==> src/rtl/mult_share_arbiter_taint.sv <==
// Round-robin arbiter/sequencer sharing one sequential multiplier between two
// clients, with taint tracking on every control output and data word.
module mult_share_arbiter_taint #(
  parameter int WIDTH = 4
) (
  input  logic               clk,
  input  logic               rst,
  input  logic               req0,
  input  logic               req1,
  input  logic               req0_t,
  input  logic               req1_t,
  input  logic [WIDTH-1:0]   a0,
  input  logic [WIDTH-1:0]   b0,
  input  logic [WIDTH-1:0]   a1,
  input  logic [WIDTH-1:0]   b1,
  input  logic               a0_t,
  input  logic               b0_t,
  input  logic               a1_t,
  input  logic               b1_t,
  output logic               mult_start,
  output logic               mult_start_t,
  output logic [WIDTH-1:0]   mult_md,
  output logic [WIDTH-1:0]   mult_mr,
  output logic               mult_md_t,
  output logic               mult_mr_t,
  input  logic               mult_done,
  input  logic               mult_done_t,
  input  logic [2*WIDTH-1:0] mult_product,
  input  logic               mult_product_t,
  output logic               done0,
  output logic               done1,
  output logic               done0_t,
  output logic               done1_t,
  output logic [2*WIDTH-1:0] product,
  output logic               product_t,
  output logic               busy,
  output logic               busy_t
);

  localparam logic [1:0] IDLE  = 2'd0;
  localparam logic [1:0] ISSUE = 2'd1;
  localparam logic [1:0] WAIT  = 2'd2;
  localparam logic [1:0] RESP  = 2'd3;

  logic [1:0]         state_r;
  logic [1:0]         state_nxt_s;
  logic               owner_r;
  logic               last_r;
  logic               ctrl_t_r;
  logic [WIDTH-1:0]   md_r;
  logic [WIDTH-1:0]   mr_r;
  logic               md_t_r;
  logic               mr_t_r;
  logic [2*WIDTH-1:0] product_r;
  logic               product_t_r;

  logic               any_req_s;
  logic               req_t_s;
  logic               win_s;
  logic [WIDTH-1:0]   win_a_s;
  logic [WIDTH-1:0]   win_b_s;
  logic               win_a_t_s;
  logic               win_b_t_s;

  // Under contention the client that was not served last wins.
  function automatic logic pick_winner(input logic r0, input logic r1, input logic lst);
    return r1 & (~r0 | ~lst);
  endfunction

  assign any_req_s = req0 | req1;
  assign req_t_s   = req0_t | req1_t;
  assign win_s     = pick_winner(req0, req1, last_r);
  assign win_a_s   = win_s ? a1 : a0;
  assign win_b_s   = win_s ? b1 : b0;
  assign win_a_t_s = win_s ? a1_t : a0_t;
  assign win_b_t_s = win_s ? b1_t : b0_t;

  // Next-state decode for the IDLE/ISSUE/WAIT/RESP job sequence.
  always_comb begin
    state_nxt_s = state_r;
    case (state_r)
      IDLE: begin
        if (any_req_s) begin
          state_nxt_s = ISSUE;
        end else begin
          state_nxt_s = IDLE;
        end
      end
      ISSUE: state_nxt_s = WAIT;
      WAIT: begin
        if (mult_done) begin
          state_nxt_s = RESP;
        end else begin
          state_nxt_s = WAIT;
        end
      end
      RESP:    state_nxt_s = IDLE;
      default: state_nxt_s = IDLE;
    endcase
  end

  // State, grant, operand/product latches and taint registers.
  always_ff @(posedge clk) begin
    if (rst) begin
      state_r     <= IDLE;
      owner_r     <= 1'b0;
      last_r      <= 1'b1;
      ctrl_t_r    <= 1'b0;
      md_r        <= '0;
      mr_r        <= '0;
      md_t_r      <= 1'b0;
      mr_t_r      <= 1'b0;
      product_r   <= '0;
      product_t_r <= 1'b0;
    end else begin
      state_r <= state_nxt_s;
      case (state_r)
        IDLE: begin
          // Request taint is tracked even with no request, so a missing grant is tainted too.
          ctrl_t_r <= req_t_s;
          if (any_req_s) begin
            owner_r <= win_s;
            md_r    <= win_a_s;
            mr_r    <= win_b_s;
            md_t_r  <= win_a_t_s | req_t_s;
            mr_t_r  <= win_b_t_s | req_t_s;
          end
        end
        WAIT: begin
          ctrl_t_r <= ctrl_t_r | mult_done_t;
          if (mult_done) begin
            product_r   <= mult_product;
            product_t_r <= mult_product_t | ctrl_t_r | mult_done_t;
          end
        end
        RESP: last_r <= owner_r;
        default: begin
        end
      endcase
    end
  end

  assign mult_start   = (state_r == ISSUE);
  assign busy         = (state_r != IDLE);
  assign done0        = (state_r == RESP) & ~owner_r;
  assign done1        = (state_r == RESP) & owner_r;
  assign mult_start_t = ctrl_t_r;
  assign busy_t       = ctrl_t_r;
  assign done0_t      = ctrl_t_r;
  assign done1_t      = ctrl_t_r;
  assign mult_md      = md_r;
  assign mult_mr      = mr_r;
  assign mult_md_t    = md_t_r;
  assign mult_mr_t    = mr_t_r;
  assign product      = product_r;
  assign product_t    = product_t_r;

endmodule

==> config.mk <==
export PLATFORM = asap7
export DESIGN_NAME = mult_share_arbiter_taint
export DESIGN_NICKNAME = d
export VERILOG_FILES = /design/src/rtl/mult_share_arbiter_taint.sv
export SDC_FILE = /design/constraint.sdc
export NUM_CORES = 1
export LEC_CHECK = 0
export BUFFER_PORTS_ARGS = -buffer_cell BUFx2_ASAP7_75t_R
export CAP_MARGIN = 0
export CORE_ASPECT_RATIO = 0.8
export CORE_UTILIZATION = 51
export CORNER = TC
export CTS_CLUSTER_SIZE = 10
export DETAILED_ROUTE_END_ITERATION = 8
export PLACE_DENSITY = 0.86
export SLEW_MARGIN = 20
export SYNTH_ARGS = -nofsm -noshare
export SYNTH_HDL_FRONTEND = slang
export SYNTH_SLANG_ARGS = --single-unit
==> constraint.sdc <==
# times in ps, capacitances in fF
create_clock -name clk -period 505 [get_ports clk]
set_input_delay 75.75 -clock clk [delete_from_list [all_inputs] [get_ports clk]]
set_output_delay 75.75 -clock clk [all_outputs]
set_load 0.5 [all_outputs]
======== After elaboration in Yosys (flattened, before gate mapping) ========
Index checks and enable logic that the tools add are counted.
word-level totals
  bits in registers ....................... 24
  bits of input ports ..................... 37
  output and inout port bits .............. 27
  logic and storage cells ................. 40
operators by class
  eq/ne operators ......................... 3
  mux-type cells .......................... 8
  bitwise logic cells ..................... 14
  reduce and logical (&&, ||, !) cells .... 5
operator list
  operator              count
  $mux W4               2
  $or A1 B1 Y1          8
  $pmux W2 S4           1
  $eq A2 B2 Y1 const B  2
  $mux W1               4
  $reduce_and A2 Y1     2
  $reduce_bool A2 Y1    2
  $and A1 B1 Y1         3
  $not A1 Y1            3
  $eq A2 B1 Y1 const B  1
  $logic_not A2 Y1      1
  $pmux W1 S2           1

======== Depth between registers and ports, before layout ========
Gate-level depths: netlist of the first run.
  word-level depth ........................ 5
  gate-level depth with buffers ........... 6
  mapped depth without buffers ............ 4

======== Worst setup path before layout of the first run ========
No wires, ideal clock.
  kind .................................... register to register
  start ................................... register state_r[0]
  end ..................................... register product_t_r (netlist: product_t)
  library setup time ...................... 20.2 ps
  data arrival time ....................... 207.1 ps
  required time ........................... 484.8 ps
  path slack .............................. 277.7 ps
  cell stages (with the launch flop) ...... 7
  path buffers ............................ 2
  period minus slack after synthesis ...... 227.3 ps
  path through ............................ DFFHQNx1 > INVx2 > OR3x1 > BUFx6f > BUFx4f > NAND2x1 > AND3x2
on the way
  cells in the longest elaborated chain, start to end .. 2
RTL lines
  element                             line  RTL
  start: declaration                  45    logic [1:0] state_r;
  start signal: assignment            116   state_r <= state_nxt_s;
  $eq A2 B2 Y1                        117   case (state_r)
  $reduce_and A2 Y1 (no source line)  n/a
  end signal: assignment              133   product_t_r <= mult_product_t | ctrl_t_r | mult_done_t;
  end: declaration                    55    logic product_t_r;
No other way between the ends.
A chain may end at the register's enable or synchronous reset.

======== Worst setup path in the final report of the first run ========
  start ................................... register state_r[1]
  end ..................................... output done0
on the way
  cells in the longest elaborated chain, start to end .. 2
RTL lines
  element           line  RTL
  $eq A2 B2 Y1      145   assign done0 = (state_r == RESP) & ~owner_r;
  $and A1 B1 Y1     145
  end: declaration  30    output logic done0,
No other way between the ends.

==> results.yml, run 1 <==
final_layout:
  num-fill-cells: 168
  n_antenna_cell: 0
  final_nets: 234
  seq_area_um2: 6.998
  post-route-util_pct: 70.49
  final_area_um2: 22.02
  area.growth.synth_to_final_pct: 28.62
  multi_input_area_um2: 7.888
  drive_gt1_share_pct: 53.57
clocking:
  cts_buffer_depth: 2
  hold_buffers: 0
  postCtsResizedCells: 0
  cts_setup_buffers: 0
  htreeDepth: 1
  tritoncts: "built"
  cts-root-buf: "BUFx2"
  clk_pin_slew_ps: 43
  cts-buffers-inserted: 3
  clk_latency_ps: 51
  cts_sinks: 24
sta:
  tightest_slew_ps: 157.0
  min_period_over_period_pct: 57.49
  fin_tns_setup_ps: 0
  setup_viol: 0
  fin_skew_ps: 5.245
  rsz0062_at_grt: "no"
  slew_headroom_pct: 50.95
  max_freq_mhz: 3445
  hold_viol_final: 0
  fin_crit_ps: 290.3
  slew_violations: 0
detailed_routing:
  first_pass_iters: 2
  routed_via_density: 5.776
  drc: 0
  drt_iter0_drc: 30
  wl_um: 355
  dr_total_vias: 1340
  routedWlPerCell_um: 1.530
  drtAntennaViolNets: 0
floorplanning:
  rows: 18
  ios: 64
  fp.dieW_um: 8.477
  start_util_pct: 54.81
  die_y_um: 7.182
  fp.dieArea_um2: 60.88
  core-area_um2: 31.23
logic_synthesis:
  yosys_register_bits: 24
  yosysWarnings: 1
  syn_inst: 139
  syn_area_per_cell_um2: 0.1231
  yosys.area.top_type: "DFFHQNx1"
  yosysUniqueCellTypes: 21
  synthTopCellsByArea: "DFFHQNx1 41%, OA211x2 14%, NAND2x1 10%, INVx1 6.6%, AND2x2 5.1%"
  ys.flop_type: "DFFHQNx1"
  async_reset_ff_share_pct: 0
  syn_area_um2: 17.12
  synth.most_common_cell: "INVx1"
  yosysTopAreaCellShare_pct: 40.89
  syn_nets: 176
  synth_common_cells: "26 x INVx1, 24 x DFFHQNx1, 21 x OA211x2, 20 x NAND2x1"
  synth-seq-area-share_pct: 40.89
placement:
  post-dp-hpwl_um: 287.4
  placed_cell_area_um2: 21.72
  gp_congestion: 0.4967
  portBuffers: 63
grt:
  grt_max_degree: 23
  grt_pass1_vias: 1347
  grt_first_pass_wirelength_um: 576
  grt_util_all_layers_pct: 7.590
  overflow: 0
hold_path:
  hold_class: "primary input to flop"
pwr:
  p_leak_nw: 18.62
  ir_drop_v: 0.001563
  p_per_area_nw_per_um2: 6153
flow_run:
  max_cap_viol_count: 0
worst_setup_path:
  critPathRequiredTime_ps: 429
  cp_slowest_cell: "DFFHQNx1"
  cp_slowest_stage_delay_ps: 85
  crit_family: "flip-flops"
  crit_chain: "INVx1 -> AND3x1 -> BUFx2"
  critPathLaunchType: "flop"
  arrival_ps: 215
  cp_num_buf_inv: 2
  r2r_setup_slack_ps: 245
  cp_max_fo: 7
  crit_path_end_kind: "output pin"
  crit_type: "flop to output pin"
run_status:
  status: "finished, final reports clean"
where the power goes:
group / leakage [nW] / switching (mW) / internal (mW)
Sequential: 5.38 / 0.00555 / 0.0650
Clock: 0.281 / 0.0178 / 0.00703
Combinational: 13.0 / 0.0169 / 0.0232
worst reg2reg max path, stage by stage, from the launching register on:
cell	delay [ps]
DFFHQNx1	86
INVx2	17
OR3x1	83
NAND2x1	31
OA211x2	31
logic make-up (layout without fill, tap and decap cells):
group,Yosys count,in the layout,share of synthesized area [%]
simple gates,37,37,19.85
compound gates,41,41,26.24
flops,24,24,40.89
buf+inv,37,94,13.03
registers in the layout, indices dropped and copies added (netlist names):
signal	cells
busy_t	1
mult_mr_t	1
state_r	2
product	8
product_t	1
mult_mr	4
last_r	1
mult_md_t	1
owner_r	1
mult_md	4
layout by cell type (no fill, tap or decap):
cell,instances
BUFx2,66
DFFHQNx1,24
AOI21x1,1
OR3x1,2
INVx1,26
AND2x2,10
AO21x1,10
INVx2,1
OAI21x1,4
AND3x2,1
NAND2x1,20
AND3x1,1
INVx3,1
OA21x2,3
OA211x2,21
OR4x1,1
AOI211x1,1
NOR3x1,1
NAND2x2,1
AO21x2,1
through the flow:
step                hold slack [ps]  total power [mW]  worst slack (ps)  instances
finish                        29.67            0.1355             214.7        232
global route                  28.46            0.1397             206.7        232
CTS                           28.83            0.1363             213.0        232
detailed placement            59.26            0.1134             242.3        228
global placement              58.39            0.1127             243.9        228
floorplan                     55.75            0.1021             277.7        139
area by class of cell:
cell class              instances  share of cell area (%)
inverters                      27                   5.430
repair buffers                 63                   20.86
flip-flops and latches         24                   31.79
clock buffers                   3                  0.9934
clock inverters                 1                  0.3311
well taps                      36                   4.768
multi-input cells              78                   35.83
worst paths after layout:
check | depth (start not counted) | from | endpoint
worst min register to register | 1 | busy_t$_SDFFE_PP0P_ | busy_t$_SDFFE_PP0P_
worst min-delay path | 2 | rst | state_r[0]$_SDFF_PP0_
worst max register to register | 4 | state_r[0]$_SDFF_PP0_ | product[5]$_SDFFE_PP0P_
worst max-delay path | 3 | state_r[1]$_SDFF_PP0_ | done0
routing by layer:
| layer | part of all wire [%] | routed length [um] | GRT usage, % | vias up |
|---|---|---|---|---|
| M1 | - | - | - | 563 |
| M7 | 0 | 0 | 0 | - |
| M6 | 0 | 0 | 0 | 0 |
| M2 | 35 | 123 | 14.64 | 652 |
| M3 | 43 | 151 | 13.91 | 93 |
| M4 | 14 | 50 | 4.488 | 32 |
| M5 | 8.2 | 29 | 4.779 | 0 |
Power figures use the tool's default switching activity.
==> run 2, diff against run 1 <==
CORE_UTILIZATION = 47   (was 51)
PLACE_DENSITY = 0.8   (was 0.86)
clock period = 270 ps   (was 505 ps; I/O delays follow)
==> results.yml, run 2 (synthesis gave the netlist of run 1 again) <==
run_status:
  status: "finished, final reports clean"
floorplanning:
  fp.dieArea_um2: 64.71
  fp.dieW_um: 8.747
  rows: 19
  ios: 64
  die_y_um: 7.398
  core-area_um2: 34.35
  start_util_pct: 49.83
clocking:
  htreeDepth: 1
  clk_pin_slew_ps: 40
  clk_latency_ps: 49
  cts-buffers-inserted: 3
  cts-root-buf: "BUFx2"
  cts_setup_buffers: 0
  cts_buffer_depth: 2
  cts_sinks: 24
  tritoncts: "built"
worst_setup_path:
  crit_family: "flip-flops"
  cp_max_fo: 7
  cp_num_buf_inv: 2
  cp_slowest_cell: "DFFHQNx1"
  crit_type: "flop to output pin"
  arrival_ps: 211
  crit_path_end_kind: "output pin"
  critPathRequiredTime_ps: 230
  cp_slowest_stage_delay_ps: 85
  critPathLaunchType: "flop"
  crit_chain: "INVx1 -> AND3x1 -> BUFx2"
detailed_routing:
  routed_via_density: 5.720
  drtAntennaViolNets: 0
  routedWlPerCell_um: 1.466
  drt_iter0_drc: 42
  first_pass_iters: 2
  dr_total_vias: 1350
  drc: 0
  wl_um: 346
pwr:
  combPwrFrac_pct: 29.3
  p_per_area_nw_per_um2: 11510
  internal_power_uw: 183.6
  power_switching_uw: 72.80
  p_clk_share_pct: 19.2
  p_seq_share_pct: 51.5
  p_leak_nw: 18.94
  ir_drop_v: 0.003524
  switching_share_pct: 28.39
final_layout:
  layout_common_cells: "67 x BUFx2, 26 x INVx1, 24 x DFFHQNx1, 21 x OA211x2, 20 x NAND2x1"
  layout_commonest_cell: "BUFx2"
  post-route-util_pct: 64.86
  n_antenna_cell: 0
  drive_gt1_share_pct: 54.04
  area.growth.synth_to_final_pct: 30.15
  largest_reg_flops: 8
  final_nets: 236
grt:
  overflow: 0
  grt_first_pass_wirelength_um: 585
  grt_util_all_layers_pct: 7.079
  grt_pass1_vias: 1448
  grt_max_degree: 23
sta:
  hold_viol_final: 0
  fin_skew_ps: 4.009
  slew_violations: 0
  fin_tns_setup_ps: 0
  max_freq_mhz: 3970
  worst_slack_ps: 18.12
  tightest_slew_ps: 126.9
  setup_viol: 0
  min_period_over_period_pct: 93.29
  timing.hold.ws_ps: 11.90
  slew_headroom_pct: 60.35
  rsz0062_at_grt: "no"
  fin_crit_ps: 251.9
placement:
  portBuffers: 63
  gp_congestion: 0.5078
  dpl_worst_slack_ps: 34.61
  post-dp-hpwl_um: 275.2
hold_path:
  hold_class: "primary input to flop"
flow_run:
  max_cap_viol_count: 0
[run 2: changes by cell type in the layout (fill, tap and decap cells not counted), sizes merged]
cell / previous run / this run
BUF: 66 / 69
INV: 28 / 27
[run 2: repair_timing]
item	in CTS	in global routing
gates resized for setup	0	0
endpoints found under the hold margin	2	0
hold buffers	1	0
[run 2: stage by stage]
| step | total power [mW] | instance area (um^2) | instances |
|---|---|---|---|
| 6_report | 0.2564 | 22.28 | 236 |
| 5_1_grt | 0.2649 | 22.28 | 236 |
| 3_5_place_dp | 0.2120 | 21.87 | 231 |
| 2_1_floorplan | 0.1909 | 17.12 | 139 |
| 3_3_place_gp | 0.2108 | 21.87 | 231 |
| 4_1_cts | 0.2579 | 22.28 | 236 |
[run 2: final timing paths]
check,from,endpoint,cells past startpoint,slack (ps)
max reg2reg,state_r[0]$_SDFF_PP0_,mult_mr[0]$_SDFFE_PP0P_,4,30
min,rst,state_r[0]$_SDFF_PP0_,3,12
min reg2reg,busy_t$_SDFFE_PP0P_,busy_t$_SDFFE_PP0P_,1,58
max,state_r[1]$_SDFF_PP0_,done0,3,18
[run 2: area by class of cell]
class	count	area, um^2
well taps	38	1.108
flip-flops and latches	24	6.998
inverters	27	1.196
repair buffers	65	4.753
multi-input cells	78	7.888
fillers	187	12.07
clock buffers	4	0.3353
[run 2: worst min-delay path, cell delays in order]
cell and delay (ps):
BUFx2 13, BUFx2 19, AOI21x1 8
[run 2: power by group through the flow]
stage | sequential (mW) | combinational [mW] | clock, mW
2_1_floorplan | 0.135 | 0.0564 | 0
3_3_place_gp | 0.137 | 0.0742 | 0
3_5_place_dp | 0.137 | 0.0755 | 0
4_1_cts | 0.132 | 0.0760 | 0.0499
5_1_grt | 0.133 | 0.0797 | 0.0524
6_report | 0.132 | 0.0752 | 0.0492
[run 2: routing by layer]
| layer | routed length [um] | GRT usage, % |
|---|---|---|
| M2 | 135 | 15.14 |
| M3 | 144 | 12.61 |
| M4 | 47 | 4.370 |
| M5 | 19 | 2.929 |
| M6 | 0 | 0 |
| M7 | 0 | 0 |
==> run 3, diff against run 2 <==
BUFFER_PORTS_ARGS = not set   (was -buffer_cell BUFx2_ASAP7_75t_R)
CORE_UTILIZATION = 60   (was 47)
DONT_BUFFER_PORTS = 1   (was not set)
HOLD_SLACK_MARGIN = 8.0   (was not set)
PLACE_DENSITY = 0.78   (was 0.8)
clock period = 280 ps   (was 270 ps; I/O delays follow)
==> results.yml, run 3 (synthesis gave the netlist of run 1 again) <==
run_status:
  status: "finished, final reports clean"
final_layout:
  area.growth.synth_to_final_pct: 7.070
  layout_commonest_cell: "INVx1"
  multi_input_area_um2: 7.888
  num-fill-cells: 156
  drive_gt1_share_pct: 37.67
  layout_common_cells: "26 x INVx1, 24 x DFFHQNx1, 21 x OA211x2, 20 x NAND2x1, 16 x BUFx2"
  post-route-util_pct: 67.22
  largest_reg_flops: 8
  n_antenna_cell: 0
  final_nets: 185
  final_area_um2: 18.33
  seq_area_um2: 6.998
placement:
  dpl_worst_slack_ps: 43.67
  placed_cell_area_um2: 17.16
  portBuffers: 0
  gp_congestion: 0.5018
  post-dp-hpwl_um: 240.4
sta:
  fin_crit_ps: 241.3
  slew_violations: 0
  fin_skew_ps: 4.423
  rsz0062_at_grt: "no"
  hold_viol_final: 0
  setup_viol: 0
  fin_tns_setup_ps: 0
  max_freq_mhz: 4144
  timing.hold.ws_ps: 12.20
  slew_headroom_pct: 60.30
  worst_slack_ps: 38.67
  tightest_slew_ps: 127.1
  min_period_over_period_pct: 86.19
worst_setup_path:
  crit_start: "state_r[0]$_SDFF_PP0_"
  crit_path_end_kind: "flop"
  cp_slowest_stage_delay_ps: 84
  worst_r2r_endpoint: "mult_mr[2]$_SDFFE_PP0P_"
  r2r-start: "state_r[0]$_SDFF_PP0_"
  r2r_cells: 4
  crit_type: "flop to flop"
  cp_slowest_cell: "DFFHQNx1"
  arrival_ps: 278
  r2r_setup_slack_ps: 39
  critPathRequiredTime_ps: 317
  crit_chain: "NAND2x2 -> AO21x2 -> AO21x1 -> OA211x2"
  cp_max_fo: 21
  critPathLaunchType: "flop"
floorplanning:
  fp.dieW_um: 7.971
  fp.dieArea_um2: 54.02
  core-area_um2: 27.26
  rows: 17
  die_y_um: 6.777
  start_util_pct: 62.78
  ios: 64
detailed_routing:
  wl_um: 324
  routedWlPerCell_um: 1.800
  dr_total_vias: 1201
  routed_via_density: 6.672
  drc: 0
  drtAntennaViolNets: 0
  first_pass_iters: 4
  drt_iter0_drc: 44
clocking:
  htreeDepth: 1
  clk_latency_ps: 49
  cts_buffer_depth: 2
  tritoncts: "built"
  clk_pin_slew_ps: 39
  cts-root-buf: "BUFx2"
  cts_sinks: 24
  cts_setup_buffers: 0
  cts-buffers-inserted: 3
pwr:
  p_leak_nw: 14.55
  p_per_area_nw_per_um2: 12110
  ir_drop_v: 0.002985
hold_path:
  min_to: "mult_mr_t$_SDFFE_PP0P_"
  hold_class: "primary input to flop"
  hp-start: "req0"
  min_path_cells: 2
grt:
  grt_max_degree: 23
  overflow: 0
  grt_util_all_layers_pct: 7.497
  grt_first_pass_wirelength_um: 496
  grt_pass1_vias: 1207
flow_run:
  max_cap_viol_count: 0
[run 3: cell count changes in the layout (fill, tap and decap cells not counted), sizes merged]
cell / previous run / this run
BUF: 69 / 17
[run 3: worst max path at each step]
stage          slack [ps]                      end
2_1_floorplan          53   product_t$_SDFFE_PP0P_
3_3_place_gp           47  mult_md[1]$_SDFFE_PP0P_
3_5_place_dp           44  mult_mr[2]$_SDFFE_PP0P_
4_1_cts                40  mult_mr[2]$_SDFFE_PP0P_
5_1_grt                30  mult_mr[2]$_SDFFE_PP0P_
6_report               39  mult_mr[2]$_SDFFE_PP0P_
[run 3: worst max-delay path, delay by kind of cell, from the launching register on]
family	cells	cell delay, ps
compound gates	3	112
simple gates	1	29
flops	1	84
[run 3: area by class of cell]
| cell class | count | area share [%] |
|---|---|---|
| tap | 34 | 5.410 |
| timing repair buffer | 14 | 5.648 |
| sequential | 24 | 38.19 |
| clock buffer | 3 | 1.193 |
| inverter | 27 | 6.523 |
| multi-input combinational | 78 | 43.04 |
[run 3: routing by layer]
layer	wire, um	track usage, %	vias to the layer above	part of all wire (%)
M1	-	-	464	-
M2	110	14.12	595	34
M3	134	14.25	103	41
M4	52	5.887	39	16
M5	27	2.840	0	8.3
M6	0	0	0	0
M7	0	0	-	0
[run 3: metrics by stage]
stage / instances / power (mW)
floorplan: 139 / 0.1841
global placement: 164 / 0.1815
detailed placement: 164 / 0.1826
CTS: 180 / 0.2230
global route: 180 / 0.2283
finish: 180 / 0.2220
[run 3: where the power goes]
group	internal [mW]	switching (mW)	total, mW	leakage, nW
clock	0.0113	0.0289	0.0402	0.205
combinational	0.0289	0.0257	0.0547	8.96
sequential	0.117	0.00983	0.127	5.38
[run 3: timing repair]
action                                 CTS  global route
setup endpoints to repair                0             0
gates resized for setup                  0             0
endpoints found under the hold margin   10             0
hold buffers                            13             0
